$ cat src/rtl/uart_pkg.sv
// Shared types and constants for the UART capture block: parity encodings,
// receiver FSM states and a counter-width helper.
package uart_pkg;

  localparam int PAR_NONE = 0;
  localparam int PAR_ODD  = 1;
  localparam int PAR_EVEN = 2;

  typedef enum logic [2:0] {
    IDLE,
    START,
    DATA,
    PAR,
    STOP,
    WAIT_IDLE
  } rx_state_e;

  // Bits needed to hold values 0..n-1.
  function automatic int cnt_width(input int n);
    return (n <= 2) ? 1 : $clog2(n);
  endfunction

endpackage

$ cat src/rtl/sync_fifo.sv
// Single-clock FIFO with a registered head word; accepts push and pop in the
// same cycle even when full. rdata holds its last value once empty.
module sync_fifo #(
  parameter int WIDTH = 10,
  parameter int DEPTH = 16
) (
  input  logic                     HCLK,
  input  logic                     HRESET,
  input  logic                     push,
  input  logic                     pop,
  input  logic [WIDTH-1:0]         wdata,
  output logic [WIDTH-1:0]         rdata,
  output logic                     full,
  output logic                     empty,
  output logic [$clog2(DEPTH):0]   level
);

  localparam int AW = $clog2(DEPTH);

  logic [WIDTH-1:0] mem [DEPTH];
  logic [AW-1:0]    wr_ptr, rd_ptr, rd_nxt;
  logic             do_push, do_pop;

  assign empty   = (level == '0);
  assign full    = (level == (AW+1)'(DEPTH));
  assign do_pop  = pop & ~empty;
  assign do_push = push & (~full | do_pop);
  assign rd_nxt  = rd_ptr + 1'b1;

  always_ff @(posedge HCLK) begin
    if (do_push) mem[wr_ptr] <= wdata;
  end

  always_ff @(posedge HCLK or posedge HRESET) begin
    if (HRESET) begin
      wr_ptr <= '0;
      rd_ptr <= '0;
      level  <= '0;
      rdata  <= '0;
    end else begin
      if (do_push) wr_ptr <= wr_ptr + 1'b1;
      if (do_pop)  rd_ptr <= rd_nxt;
      case ({do_push, do_pop})
        2'b10:   level <= level + 1'b1;
        2'b01:   level <= level - 1'b1;
        default: level <= level;
      endcase
      // Head register tracks the next oldest entry; a lone survivor being
      // popped hands over directly to the word being written.
      if (do_pop) begin
        if (level > (AW+1)'(1)) rdata <= mem[rd_nxt];
        else if (do_push)       rdata <= wdata;
      end else if (empty && do_push) begin
        rdata <= wdata;
      end
    end
  end

endmodule

$ cat src/rtl/uart_rx_capture.sv
// UART receiver with configurable framing and oversampling; captured frames
// and their parity/framing status are queued in a FIFO for a host consumer.
module uart_rx_capture import uart_pkg::*; #(
  parameter int CLKS_PER_BIT = 16,
  parameter int DATA_BITS    = 8,
  parameter int PARITY       = 0,
  parameter int STOP_BITS    = 1,
  parameter int FIFO_DEPTH   = 16
) (
  input  logic                          HCLK,
  input  logic                          HRESET,
  input  logic                          rx,
  output logic [DATA_BITS+1:0]          rd_data,
  output logic                          rd_valid,
  input  logic                          rd_ready,
  output logic                          overrun,
  input  logic                          clr,
  output logic [$clog2(FIFO_DEPTH):0]   level
);

  localparam int CW = cnt_width(CLKS_PER_BIT);
  localparam int BW = cnt_width(DATA_BITS);

  logic [1:0]           sync;
  logic                 rx_s;
  rx_state_e            state;
  logic [CW-1:0]        cnt;
  logic [BW-1:0]        bidx;
  logic                 sidx;
  logic [DATA_BITS-1:0] shreg;
  logic                 par_err, frm_err, push_q;
  logic                 stop_bad, tick;
  logic                 fifo_full, fifo_empty, drop;

  always_ff @(posedge HCLK or posedge HRESET) begin
    if (HRESET) sync <= 2'b11;
    else        sync <= {sync[0], rx};
  end
  assign rx_s = sync[1];

  assign tick     = (cnt == '0);
  assign stop_bad = frm_err | ~rx_s;

  always_ff @(posedge HCLK or posedge HRESET) begin
    if (HRESET) begin
      state   <= IDLE;
      cnt     <= '0;
      bidx    <= '0;
      sidx    <= 1'b0;
      shreg   <= '0;
      par_err <= 1'b0;
      frm_err <= 1'b0;
      push_q  <= 1'b0;
    end else begin
      push_q <= 1'b0;
      case (state)
        IDLE: if (!rx_s) begin
          state <= START;
          cnt   <= CW'(CLKS_PER_BIT/2 - 1);
        end
        START: if (tick) begin
          if (rx_s) state <= IDLE;
          else begin
            state   <= DATA;
            cnt     <= CW'(CLKS_PER_BIT - 1);
            bidx    <= '0;
            par_err <= 1'b0;
            frm_err <= 1'b0;
          end
        end else cnt <= cnt - 1'b1;
        DATA: if (tick) begin
          shreg <= {rx_s, shreg[DATA_BITS-1:1]};
          cnt   <= CW'(CLKS_PER_BIT - 1);
          if (bidx == BW'(DATA_BITS - 1)) begin
            state <= (PARITY != PAR_NONE) ? PAR : STOP;
            sidx  <= 1'b0;
          end else bidx <= bidx + 1'b1;
        end else cnt <= cnt - 1'b1;
        PAR: if (tick) begin
          // Odd parity wants an odd count of ones over data+parity bit.
          par_err <= (^{shreg, rx_s}) ^ (PARITY == PAR_ODD);
          state   <= STOP;
          cnt     <= CW'(CLKS_PER_BIT - 1);
        end else cnt <= cnt - 1'b1;
        STOP: if (tick) begin
          frm_err <= stop_bad;
          if (sidx == 1'(STOP_BITS - 1)) begin
            push_q <= 1'b1;
            state  <= stop_bad ? WAIT_IDLE : IDLE;
          end else begin
            sidx <= 1'b1;
            cnt  <= CW'(CLKS_PER_BIT - 1);
          end
        end else cnt <= cnt - 1'b1;
        WAIT_IDLE: if (rx_s) state <= IDLE;
        default: state <= IDLE;
      endcase
    end
  end

  sync_fifo #(.WIDTH(DATA_BITS + 2), .DEPTH(FIFO_DEPTH)) u_fifo (
    .HCLK   (HCLK),
    .HRESET (HRESET),
    .push   (push_q),
    .pop    (rd_ready),
    .wdata  ({par_err, frm_err, shreg}),
    .rdata  (rd_data),
    .full   (fifo_full),
    .empty  (fifo_empty),
    .level  (level)
  );

  assign rd_valid = ~fifo_empty;
  assign drop     = push_q & fifo_full & ~(rd_ready & ~fifo_empty);

  // A new drop outranks a clear landing in the same cycle.
  always_ff @(posedge HCLK or posedge HRESET) begin
    if (HRESET)   overrun <= 1'b0;
    else if (drop) overrun <= 1'b1;
    else if (clr)  overrun <= 1'b0;
  end

endmodule

$ cat config.mk
export PLATFORM = ihp-sg13g2
export DESIGN_NAME = uart_rx_capture
export DESIGN_NICKNAME = d
export VERILOG_FILES = /design/src/rtl/uart_pkg.sv /design/src/rtl/sync_fifo.sv /design/src/rtl/uart_rx_capture.sv
export SDC_FILE = /design/constraint.sdc
export NUM_CORES = 1
export LEC_CHECK = 0
export BUFFER_PORTS_ARGS = -buffer_cell sg13g2_buf_2
export CAP_MARGIN = 20
export CORE_AREA = 30 30 249 209
export DETAILED_ROUTE_END_ITERATION = 6
export DIE_AREA = 0 0 279 239
export PLACE_DENSITY = 0.76
export SLEW_MARGIN = 30
export SYNTH_ARGS = -nofsm -noshare
export SYNTH_HDL_FRONTEND = slang
export SYNTH_SLANG_ARGS = --single-unit
$ cat constraint.sdc
create_clock -name HCLK -period 1.5 [get_ports HCLK]
set_clock_uncertainty 0.15 [all_clocks]
set_input_delay 0.075 -clock HCLK [delete_from_list [all_inputs] [get_ports HCLK]]
set_output_delay 0.075 -clock HCLK [all_outputs]
set_load 0.03 [all_outputs]
== After elaboration in Yosys (flattened, before gate mapping) ==
Memory sizes are Yosys's and may differ from the RTL's.
Cells that the tools add are included.

* Reduce and logical (&&, ||, !) cells: 22
* Muxes and demuxes: 46
* Bitwise operators: 10
* Add/subtract/negate cells: 6
* Magnitude comparators: 1
* Equality and inequality tests: 22

{| class="wikitable"
|+ Operators by type and width
! operator !! number
|-
| $mux 10 || 4
|-
| $mux 3 || 13
|-
| $mux 4 || 6
|-
| $ne 2x2->1 const B || 10
|-
| $pmux 3 s6 || 1
|-
| $pmux 4 s4 || 1
|-
| $reduce_and 4->1 || 4
|-
| $mux 1 || 15
|-
| $reduce_bool 2->1 || 7
|-
| $pmux 5 s2 || 1
|-
| $eq 3x3->1 const B || 3
|-
| $reduce_xor 9->1 || 1
|-
| $add 4x1->4 const B || 2
|-
| $reduce_and 8->1 || 1
|-
| $eq 3x2->1 const B || 2
|-
| $ne 3x3->1 const B || 2
|-
| $pmux 1 s2 || 3
|-
| $pmux 3 s2 || 1
|-
| $add 5x1->5 const B || 1
|-
| $eq 5x5->1 const B || 1
|-
| $gt 5x1->1 const B || 1
|-
| $logic_not 5->1 || 1
|-
| $reduce_and 5->1 || 1
|-
| $sub 5x1->5 const B || 1
|-
| 16 further kinds || 24
|}

* Memory bits (writable): 160
* Memories kept: 1
* Flip-flop bits (word level): 48
* Output and inout port bits: 17
* Input bits: 5
* Logic and storage cells: 122

{| class="wikitable"
|+ Memory list
! name !! depth !! bits a word !! read ports !! clocked after Yosys merged registers in !! write ports !! RTL line !! text
|-
| u_fifo.mem || 16 || 10 || 1 || 0 || 1 || sync_fifo.sv:20 || <nowiki>logic [WIDTH-1:0] mem [DEPTH];</nowiki>
|}

== Logic depth before layout (Yosys ltp) ==
Gate-level depths: netlist (run 1).

* Depth in word-level cells: 8
* Gate-level depth with buffers: 9
* Gate-level depth less buffers: 5

== Cells and area by module ==
A second synthesis (run 1) with hierarchy kept.

* Cells, all modules: 770
* Area, all modules: 18210.1 µm²

{| class="wikitable"
|+ By module, submodules not included
! module !! sequential area each (µm²) !! cells an instance !! instances !! area each (µm²)
|-
| sync_fifo || 8965.0 || 646 || 1 || 15994.8
|-
| uart_rx_capture || 1175.7 || 124 || 1 || 2215.3
|}

== Worst setup path before layout (run 1) ==
OpenSTA, ideal clock, no wires.

* Kind: register -> register
* Start: register u_fifo.level[1]
* End: register u_fifo.level[0]
* Arrival: 1.311 ns
* Setup time: 0.128 ns
* Path buffers: 1
* Slack: -0.088 ns
* Required time: 1.222 ns
* Cell stages (with the launch flop): 7
* Path through: dfrbpq_1 -> buf_16 -> nor4_2 -> nand2_1 -> nand2_1 -> mux2_1 -> xnor2_1

* Word-level cells in the longest chain between the ends: 7

{| class="wikitable"
|+ Ends and longest elaborated chain
! element !! RTL line !! text
|-
| start: declaration || sync_fifo.sv:15 || <nowiki>output logic [$clog2(DEPTH):0] level</nowiki>
|-
| start signal: assignment || sync_fifo.sv:44 || <nowiki>2'b10: level <= level + 1'b1;</nowiki>
|-
| start signal: assignment || sync_fifo.sv:45 || <nowiki>2'b01: level <= level - 1'b1;</nowiki>
|-
| start signal: assignment || sync_fifo.sv:46 || <nowiki>default: level <= level;</nowiki>
|-
| $logic_not 5->1 (*) || sync_fifo.sv:24 || <nowiki>assign empty = (level == '0);</nowiki>
|-
| $not 1->1 (*) || n/a ||
|-
| via rd_valid || uart_rx_capture.sv:14 || <nowiki>output logic rd_valid,</nowiki>
|-
| $and 1x1->1 (*) || sync_fifo.sv:26 || <nowiki>assign do_pop = pop & ~empty;</nowiki>
|-
| $or 1x1->1 || sync_fifo.sv:27 || <nowiki>assign do_push = push & (~full | do_pop);</nowiki>
|-
| $and 1x1->1 || sync_fifo.sv:27 ||
|-
| $eq 2x1->1 or $eq 2x2->1 (tied branches) || sync_fifo.sv:43 || <nowiki>case ({do_push, do_pop})</nowiki>
|-
| $pmux 5 s2 or $reduce_bool 2->1 (tied branches) || n/a ||
|}

The timed path passes the listed nets; every way through them passes the cells marked *.
A chain may end at the register's enable or synchronous reset.

== Worst setup path after layout (run 1) ==
* Start: register u_fifo.level[1]
* End: register u_fifo.rdata[1]

* Word-level cells in the longest chain between the ends: 8

{| class="wikitable"
|+ Ends and longest elaborated chain
! element !! RTL line !! text
|-
| $logic_not 5->1 || sync_fifo.sv:24 ||
|-
| $not 1->1 || sync_fifo.sv:26 ||
|-
| $and 1x1->1 || sync_fifo.sv:26 ||
|-
| $or 1x1->1 || sync_fifo.sv:27 ||
|-
| $and 1x1->1 || sync_fifo.sv:27 ||
|-
| $logic_and 1x1->1 || sync_fifo.sv:53 || <nowiki>end else if (empty && do_push) begin</nowiki>
|-
| $reduce_bool 2->1 (no source line) || n/a ||
|-
| $reduce_and 2->1 (no source line) || n/a ||
|-
| end signal: assignment || sync_fifo.sv:51 || <nowiki>if (level > (AW+1)'(1)) rdata <= mem[rd_nxt];</nowiki>
|-
| end signal: assignment || sync_fifo.sv:52 || <nowiki>else if (do_push) rdata <= wdata;</nowiki>
|-
| end signal: assignment || sync_fifo.sv:54 || <nowiki>rdata <= wdata;</nowiki>
|-
| end: declaration || sync_fifo.sv:12 || <nowiki>output logic [WIDTH-1:0] rdata,</nowiki>
|}

Several ways; a longest one is shown, not always the timed one.

==> results.py, run 1 <==
metrics = {
    "synth": {
        "synth_warnings": 1,
        "synthDistinctLibCells": 35,
        "yosysSeqAreaShare_pct": 55.8,
        "ys_ff_latch": 207,
        "syn_area_um2": 18200,
        "synthTopCellsByCount": "207 x dfrbpq_1, 199 x mux2_1, 44 x buf_1, 44 x nand2_1, 31 x o21ai_1",
        "synthMostInstantiatedCell": "dfrbpq_1",
        "synth.area.top_cells": "dfrbpq_1 56%, mux2_1 20%, mux4_1 4.6%",
        "synth_largest_area_cell": "dfrbpq_1",
        "syn_avg_cell_area_um2": 22.5,
        "synthCells": 807,
        "synth_top_flop_cell": "dfrbpq_1",
        "yosysTopAreaCellShare_pct": 55.8,
    },
    "detailed_routing": {
        "drc": 0,
        "wl_per_cell_um": 29.9,
        "postRouteAntennaNets": 0,
        "drt_iter0_markers": 258,
        "wl_mm": 32.1,
        "vias": 6519,
        "wl_metal3_mm": 15.3,
        "viasPerCell": 6.09,
        "dr.pass1.iters": 4,
        "wl_metal4_um": 833,
        "wl_metal2_mm": 15.9,
    },
    "critical_path": {
        "reg2reg_to": "u_fifo.rdata[1]$_DFFE_PP0P_",
        "crit_path_end_kind": "flop",
        "path_max_fanout": 8,
        "reg2regPathDepth": 7,
        "worstSetupPathType": "reg -> reg",
        "arrival_ns": 1.46,
        "cpPeakStageDelay_ns": 0.24,
        "rrSetupSlack_ns": 0.06,
        "slowest_stage": "nor4_2",
        "worst-endpoint-required_ns": 1.53,
        "cp_cell_sequence": "buf_1 > nor4_2 > a21oi_2 > nor3_2 > buf_8 > nand3_1 > nand3b_1",
        "crit_path_start_kind": "flop",
        "r2r_start": "u_fifo.level[1]$_DFFE_PP0P_",
    },
    "worst_hold_path": {
        "holdCritStartpoint": "sync[0]$_DFF_PP1_",
        "holdPathStages": 0,
        "holdCritPathClass": "reg -> reg",
        "holdPathEnd": "sync[1]$_DFF_PP1_",
    },
    "pwr": {
        "clock_power_share_pct": 28.6,
        "p_sw_mw": 3.42,
        "share_seq_of_total_power_pct": 51.4,
        "ir_drop_uv": 16700,
        "powerDensity_nw_per_um2": 737,
        "leakagePower_nw": 1230,
        "internal_power_mw": 12.4,
        "switching_share_pct": 21.6,
        "pwr-share-comb_pct": 20.0,
    },
    "cts": {
        "cts_tree": "done",
        "cts.sink_count": 207,
        "cts_buffer_depth": 3,
        "htree_levels": 2,
        "cts_buffers": 31,
        "cts_root_buf": "buf_8",
        "cts.clk_slew.worst_paths_ns": 0.03,
        "clkLatencyLatePin_ns": 0.30,
    },
    "floorplan": {
        "rows": 47,
        "die_area_um2": 66700,
        "io_pins": 22,
        "tap_cells": 0,
        "core_um2": 38800,
        "chipHeight_um": 239,
        "initial_core_util_pct": 46.8,
        "die_w_um": 279,
    },
    "grt": {
        "antenna_found_initial": 0,
        "grt_use_total_pct": 6.21,
        "grt-ovfl-total": 0,
        "grt_pass1_wl_mm": 48.9,
        "grt_start_max_net_pins": 9,
        "grt_pass1_vias": 6971,
    },
    "finish": {
        "synthToLayoutAreaGrowth_pct": 18.2,
        "insertedDiodeCount": 0,
        "drive_above_1_share_pct": 10.2,
        "final_core_util_pct": 55.4,
        "nNetsFinal": 1075,
    },
    "place": {
        "port-buffer-count": 21,
        "hpwlAfterDp_mm": 23.9,
        "gp_congestion": 0.485,
    },
    "sta": {
        "layout_worst_path_cycle_share_pct": 95.7,
        "hold_viol": 0,
        "finalSetupViolCount": 0,
        "drv_fanout": 0,
        "whs_ns": 0.0385,
        "fin_crit_ns": 1.44,
        "tightest_slew_ns": 0.303,
        "relSlewSlack_pct": 87.9,
        "timing.final.max_slew_violations": 0,
        "max_freq_mhz": 697,
    },
    "run": {
        "maxCapViolations": 0,
    },
    "status": {
        "outcome": "finished clean",
    },
}
how the worst max path moves through the flow:
stage / depth (start not counted) / endpoint / startpoint / slack, ns
2_1_floorplan: 6 / u_fifo.level[0]$_DFFE_PP0P_ / u_fifo.level[1]$_DFFE_PP0P_ / 0.005
4_1_cts: 6 / u_fifo.mem[5][1]$_DFFE_PP_ / u_fifo.level[3]$_DFFE_PP0P_ / 0.002
3_3_place_gp: 6 / u_fifo.rdata[9]$_DFFE_PP0P_ / u_fifo.rd_ptr[0]$_DFFE_PP0P_ / 0.03
6_report: 7 / u_fifo.rdata[1]$_DFFE_PP0P_ / u_fifo.level[1]$_DFFE_PP0P_ / 0.06
5_1_grt: 7 / u_fifo.rdata[4]$_DFFE_PP0P_ / u_fifo.level[1]$_DFFE_PP0P_ / -0.02
3_5_place_dp: 6 / u_fifo.rdata[1]$_DFFE_PP0P_ / u_fifo.rd_ptr[0]$_DFFE_PP0P_ / 0.02
layout make-up:
cell class                      count  area (µm²)
Multi-Input combinational cell    497        7210
Sequential cell                   207       10100
Clock inverter                      1        5.44
Inverter                           26         142
Fill cell                        1956       17300
Clock buffer                       33        1390
Timing Repair Buffer              147        1430
Tie cell                          160        1160
power by group through the flow:
| stage | Clock, mW | Combinational, mW | Sequential, mW |
|---|---|---|---|
| 6_report | 4.53 | 3.16 | 8.14 |
| 3_3_place_gp | 0 | 3.00 | 8.18 |
| 4_1_cts | 4.57 | 3.07 | 8.13 |
| 5_1_grt | 4.76 | 3.37 | 8.17 |
| 2_1_floorplan | 0 | 2.30 | 8.15 |
| 3_5_place_dp | 0 | 3.05 | 8.19 |
critical path: cells and delay by family, from the launching register on:
family | cells | cell delay (ns)
AO/OA/AOI/OAI | 1 | 0.18
flip-flops | 1 | 0.19
AND/OR/NAND/NOR | 4 | 0.53
buffers and inverters | 2 | 0.27
layout by cell type (no fill, tap or decap), types with 12 or more instances in the layout:
cell and count:
dfrbpq_1 207, mux2_1 199, tiehi 160, buf_1 79
nand2_1 42, buf_2 42, o21ai_1 31, nand3_1 28
buf_16 28, inv_1 27, nor2_1 22, mux4_1 22
a22oi_1 21, a21oi_1 17, xnor2_1 16, buf_8 15
nand2b_1 12, buf_4 12
metrics by stage:
stage | area [µm²] | worst slack (ns) | total power [mW] | setup TNS (ns) | cells
after detailed placement | 19900 | 0.0174 | 11.2 | 0 | 1027
final | 21500 | 0.0645 | 15.8 | 0 | 1071
after global placement | 19900 | 0.0297 | 11.2 | 0 | 1027
after CTS | 21400 | 0.00180 | 15.8 | 0 | 1065
after global routing | 21500 | -0.0188 | 16.3 | -0.0359 | 1071
after floorplan | 19300 | 0.00466 | 10.5 | 0 | 966
cells by family after synthesis:
family	Yosys count	share of synthesized area [%]
muxes	221	24.5
buffers and inverters	102	4.59
AOI/OAI and AO/OA	91	5.31
xor gates and xnor gates	22	1.76
and+or+nand+nor	163	8.02
other	1	0.0399
DFF	207	55.8
layer usage:
| layer | share of wire [%] | global-route usage, % | vias to the layer above |
|---|---|---|---|
| Metal5 | 0 | 0 | - |
| Metal4 | 2.6 | 0.134 | 0 |
| Metal3 | 48 | 10.9 | 126 |
| Metal2 | 50 | 14.1 | 2988 |
| Metal1 | - | - | 3405 |
flip-flops by register name, indices dropped and copies added (netlist names):
signal / cells
bidx: 3
push_q: 1
state: 3
sync: 2
u_fifo.rd_ptr: 4
par_err: 1
frm_err: 1
shreg: 8
overrun: 1
u_fifo.wr_ptr: 4
u_fifo.mem: 160
u_fifo.level: 5
cnt: 4
u_fifo.rdata: 10
timing repair:
item,CTS,global route
endpoints found under the hold margin,5,0
gates resized for setup,0,6
pin swaps,1,5
hold buffers,4,0
setup buffers,0,6
endpoints found under the setup margin,1,76
Power figures use the tool's default switching activity.
==> run 2, diff against run 1 <==
Settings changed: CAP_MARGIN 20 to default, PLACE_DENSITY 0.76 to 0.7.
==> results.py, run 2 (synthesis gave the netlist of run 1 again) <==
metrics = {
    "status": {
        "outcome": "finished clean",
    },
    "finish": {
        "synthToLayoutAreaGrowth_pct": 19.8,
        "nNetsFinal": 1090,
        "drive_above_1_share_pct": 11.9,
        "reg_top3": "u_fifo.mem (160), u_fifo.rdata (10), shreg (8)",
        "regMostFlops": "u_fifo.mem",
        "final_common_cell": "dfrbpq_1",
        "layout_common_cells": "203 x dfrbpq_1, 199 x mux2_1, 160 x tiehi",
        "stdcell_area_um2": 21800,
        "fillCellCount": 1958,
        "largest_register_ffs": 160,
        "insertedDiodeCount": 0,
    },
    "place": {
        "gp_congestion": 0.478,
        "hpwlAfterDp_mm": 23.5,
        "placed_area_um2": 20100,
        "port-buffer-count": 21,
    },
    "cts": {
        "cts.sink_count": 207,
        "cts_buffers": 31,
        "cts_tree": "done",
        "cts.clk_slew.worst_paths_ns": 0.03,
        "cts_buffer_depth": 3,
        "cts_root_buf": "buf_8",
        "clkLatencyLatePin_ns": 0.30,
        "htree_levels": 2,
    },
    "detailed_routing": {
        "wl_mm": 31.4,
        "wl_per_cell_um": 29.0,
        "postRouteAntennaNets": 0,
        "drt_iter0_markers": 325,
        "drc": 0,
        "dr.pass1.iters": 4,
        "vias": 6484,
        "viasPerCell": 5.97,
    },
    "run": {
        "maxCapViolations": 0,
    },
    "sta": {
        "hold_viol": 0,
        "timing.final.max_slew_violations": 0,
        "whs_ns": 0.0423,
        "fin_crit_ns": 1.45,
        "tightest_slew_ns": 0.257,
        "rsz0062_at_grt": "true",
        "drv_fanout": 0,
        "relSlewSlack_pct": 89.7,
        "max_freq_mhz": 690,
        "finalSetupViolCount": 0,
        "layout_worst_path_cycle_share_pct": 96.6,
    },
    "pwr": {
        "powerDensity_nw_per_um2": 732,
        "leakagePower_nw": 1210,
        "ir_drop_uv": 8280,
    },
    "worst_hold_path": {
        "holdPathEnd": "sync[1]$_DFF_PP1_",
        "holdPathStages": 0,
        "holdCritStartpoint": "sync[0]$_DFF_PP1_",
        "holdCritPathClass": "reg -> reg",
    },
    "floorplan": {
        "die_area_um2": 66700,
        "die_w_um": 279,
        "chipHeight_um": 239,
        "core_um2": 38800,
        "io_pins": 22,
        "tap_cells": 0,
        "initial_core_util_pct": 46.8,
        "rows": 47,
    },
    "grt": {
        "grt_pass1_vias": 7040,
        "grt_use_total_pct": 6.15,
        "grt_start_max_net_pins": 9,
        "grt-ovfl-total": 0,
        "antenna_found_initial": 0,
        "grt_pass1_wl_mm": 48.6,
    },
    "critical_path": {
        "path_max_fanout": 5,
        "worst-endpoint-required_ns": 1.27,
        "worstSetupPathType": "reg -> out",
        "rrSetupSlack_ns": 0.06,
        "arrival_ns": 1.22,
        "reg2regPathDepth": 7,
        "r2r_start": "u_fifo.level[3]$_DFFE_PP0P_",
        "reg2reg_to": "u_fifo.rdata[0]$_DFFE_PP0P_",
        "crit_path_end_kind": "primary output",
        "crit_path_start_kind": "flop",
    },
}
-- run 2: cell types whose count changed in the layout (fill, tap and decap cells not counted), moves of 2 or more --
cell / change
buf_8: +9
buf_1: +2
nor2_1: -4
buf_2: +2
dfrbpq_2: +4
buf_4: +2
dfrbpq_1: -4
nor2_2: +4
-- run 2: worst max-delay path by stage --
stage / slack [ns] / cells past startpoint / from / endpoint
finish: 0.05 / 6 / u_fifo.level[3]$_DFFE_PP0P_ / rd_valid
CTS: 0.009 / 7 / u_fifo.level[2]$_DFFE_PP0P_ / u_fifo.rdata[0]$_DFFE_PP0P_
detailed placement: -0.02 / 7 / u_fifo.level[1]$_DFFE_PP0P_ / u_fifo.rdata[4]$_DFFE_PP0P_
global placement: -0.02 / 7 / u_fifo.level[1]$_DFFE_PP0P_ / u_fifo.rdata[4]$_DFFE_PP0P_
global route: -0.03 / 6 / u_fifo.level[3]$_DFFE_PP0P_ / rd_valid
floorplan: 0.005 / 6 / u_fifo.level[1]$_DFFE_PP0P_ / u_fifo.level[0]$_DFFE_PP0P_
-- run 2: critical path: stages (launching register included) --
cell and delay, ns:
dfrbpq_1 0.19, buf_2 0.11, nor4_2 0.23, buf_2 0.15
nand2_2 0.07, buf_8 0.09, buf_4 0.09
-- run 2: metal layers --
metal	vias to the layer above	track usage, %	routed length [µm]
Metal5	-	0	5
Metal4	2	0	514
Metal3	87	11.0	15100
Metal2	2948	13.8	15800
Metal1	3447	-	-
-- run 2: metrics by stage --
stage / worst slack (ns) / utilization [%] / total power, mW / TNS, ns / instances
3_5_place_dp: -0.0246 / 51.8 / 11.4 / -0.0354 / 1042
3_3_place_gp: -0.0154 / 51.8 / 11.4 / -0.0154 / 1042
4_1_cts: 0.00862 / 55.7 / 15.9 / 0 / 1084
6_report: 0.0514 / 56.1 / 15.9 / 0 / 1086
2_1_floorplan: 0.00466 / - / 10.5 / 0 / 966
5_1_grt: -0.0324 / 56.1 / 16.4 / -0.0424 / 1086
-- run 2: final cells by class --
cell class                      count  area [µm²]  area share [%]
Clock inverter                      1        5.44          0.0250
Sequential cell                   207       10100            46.6
Tie cell                          160        1160            5.33
Inverter                           26         142           0.650
Timing Repair Buffer              162        1700            7.82
Clock buffer                       33        1390            6.37
Multi-Input combinational cell    497        7230            33.2
-- run 2: power by group --
group | internal (mW) | switching [mW]
clock network | 2.94 | 1.56
logic | 1.69 | 1.65
registers | 7.89 | 0.205
total | 12.5 | 3.42
-- run 2: timing repair --
item,4_1_cts,5_1_grt
setup endpoints to repair,21,133
gates resized for setup,2,29
endpoints found under the hold margin,4,0
hold buffers,4,0
pin swaps,2,6
setup buffers,4,2
==> run 3, diff against run 2 <==
Clock period 1.5 ns to 1.7 ns, I/O delays scaled along.
==> results.py, run 3 (synthesis gave the netlist of run 1 again) <==
metrics = {
    "finish": {
        "final_common_cell": "dfrbpq_1",
        "drive_above_1_share_pct": 8.73,
        "largest_register_ffs": 160,
        "reg_top3": "u_fifo.mem (160), u_fifo.rdata (10), shreg (8)",
        "final_core_util_pct": 54.6,
        "fillCellCount": 1979,
        "layout_common_cells": "207 x dfrbpq_1, 199 x mux2_1, 160 x tiehi",
        "regMostFlops": "u_fifo.mem",
        "nNetsFinal": 1058,
        "synthToLayoutAreaGrowth_pct": 16.5,
        "insertedDiodeCount": 0,
        "layout.cells.non_filler": 1054,
    },
    "cts": {
        "cts_resized": 0,
        "clkLatencyLatePin_ns": 0.31,
        "cts_buffer_depth": 3,
        "htree_levels": 2,
        "cts.sink_count": 207,
        "cts_root_buf": "buf_8",
        "cts_tree": "done",
        "cts.clk_slew.worst_paths_ns": 0.03,
        "cts_buffers": 31,
    },
    "sta": {
        "tightest_slew_ns": 0.377,
        "fin_crit_ns": 1.61,
        "whs_ns": 0.0122,
        "timing.final.max_slew_violations": 0,
        "layout_worst_path_cycle_share_pct": 94.6,
        "finalSetupViolCount": 0,
        "hold_viol": 0,
        "final.setup.tns_ns": 0,
        "max_freq_mhz": 622,
        "relSlewSlack_pct": 85.0,
        "drv_fanout": 0,
        "rsz0062_at_grt": "false",
    },
    "place": {
        "post-place-cells": 1016,
        "hpwlAfterDp_mm": 22.5,
        "gp_congestion": 0.477,
        "port-buffer-count": 21,
    },
    "detailed_routing": {
        "wl_metal2_mm": 14.7,
        "drc": 0,
        "postRouteAntennaNets": 0,
        "wl_metal3_mm": 15.3,
        "drt_iter0_markers": 207,
        "dr.pass1.iters": 4,
        "viasPerCell": 5.99,
        "wl_metal4_um": 288,
        "wl_mm": 30.2,
        "wl_per_cell_um": 28.7,
        "vias": 6309,
    },
    "pwr": {
        "internal_power_mw": 10.8,
        "leakagePower_nw": 1240,
        "ir_drop_uv": 19800,
        "share_seq_of_total_power_pct": 51.6,
        "pwr-share-comb_pct": 19.5,
        "switching_share_pct": 21.6,
        "powerDensity_nw_per_um2": 654,
        "clock_power_share_pct": 28.9,
        "p_sw_mw": 2.99,
    },
    "floorplan": {
        "rows": 47,
        "chipHeight_um": 239,
        "core_um2": 38800,
        "io_pins": 22,
        "die_w_um": 279,
        "tap_cells": 0,
        "die_area_um2": 66700,
        "initial_core_util_pct": 46.8,
    },
    "grt": {
        "grt_pass1_vias": 6882,
        "grt-ovfl-total": 0,
        "grt_start_max_net_pins": 9,
        "grt_pass1_wl_mm": 47.2,
        "grt_use_total_pct": 5.94,
        "antenna_found_initial": 0,
    },
    "critical_path": {
        "rrSetupSlack_ns": 0.09,
        "crit_path_start_kind": "flop",
        "r2r_start": "u_fifo.level[3]$_DFFE_PP0P_",
        "worst-endpoint-required_ns": 1.72,
        "crit_path_end_kind": "flop",
        "reg2regPathDepth": 8,
        "arrival_ns": 1.63,
        "critPathCapture": "u_fifo.mem[0][9]$_DFFE_PP_",
        "worstSetupPathType": "reg -> reg",
        "path_max_fanout": 8,
        "reg2reg_to": "u_fifo.mem[0][9]$_DFFE_PP_",
        "crit_path_start": "u_fifo.level[3]$_DFFE_PP0P_",
    },
    "run": {
        "maxCapViolations": 0,
    },
    "worst_hold_path": {
        "holdCritPathClass": "in -> async",
    },
    "status": {
        "outcome": "finished clean",
    },
}
==> run 3: cell count changes in the layout (fill, tap and decap cells not counted), moves of 5 or more <==
| cell | delta |
|---|---|
| buf_8 | -15 |
| buf_4 | -9 |
| buf_1 | -7 |
| nor2_1 | +5 |
| nor2_2 | -5 |
==> run 3: worst min-delay path by stage <==
stage	from	cells after the start	end
detailed placement	sync[0]$_DFF_PP1_	0	sync[1]$_DFF_PP1_
floorplan	rx	1	sync[0]$_DFF_PP1_
finish	HRESET	2	u_fifo.rd_ptr[0]$_DFFE_PP0P_
CTS	HRESET	2	overrun$_DFFE_PP0P_
global route	HRESET	2	overrun$_DFFE_PP0P_
global placement	sync[0]$_DFF_PP1_	0	sync[1]$_DFF_PP1_
==> run 3: area by class of cell <==
| type | count | area (µm²) | share of cell area [%] |
|---|---|---|---|
| Clock inverter | 1 | 5.44 | 0.0257 |
| Clock buffer | 33 | 1390 | 6.55 |
| Inverter | 26 | 142 | 0.668 |
| Tie cell | 160 | 1160 | 5.48 |
| Sequential cell | 207 | 10100 | 47.9 |
| Multi-Input combinational cell | 497 | 7190 | 34.0 |
| Timing Repair Buffer | 130 | 1150 | 5.44 |
==> run 3: per-layer routing <==
layer,global-route usage (%),share of wire (%),vias up
Metal1,-,-,3369
Metal2,12.8,48,2866
Metal3,11.0,51,70
Metal4,0,0.95,4
Metal5,0,0.036,-
==> run 3: metrics by stage <==
step                cell area, µm²  total power, mW  worst slack [ns]
floorplan                    19300             9.22             0.112
global placement             19700             9.86             0.152
detailed placement           19700             9.89             0.139
CTS                          21200             13.9             0.110
global route                 21200             14.3           0.00526
finish                       21200             13.8            0.0916
==> run 3: power by group through the flow <==
stage	Sequential, mW	Clock (mW)	Combinational, mW
floorplan	7.20	0	2.03
global placement	7.19	0	2.67
detailed placement	7.20	0	2.69
CTS	7.14	4.04	2.70
global route	7.16	4.20	2.91
finish	7.14	4.00	2.70
==> run 3: worst max-delay path, stage by stage, from the launching register on <==
cell and delay [ns]:
dfrbpq_1 0.18, nor3_1 0.20, buf_1 0.13, and3_1 0.18
nor3_1 0.06, buf_1 0.12, nand2_1 0.11, buf_4 0.17
mux2_1 0.18
==> run 3: timing repair <==
item | CTS | global route
hold buffers | 3 | 0
setup buffers | 0 | 1
endpoints found under the hold margin | 2 | 0
endpoints found under the setup margin | 0 | 7
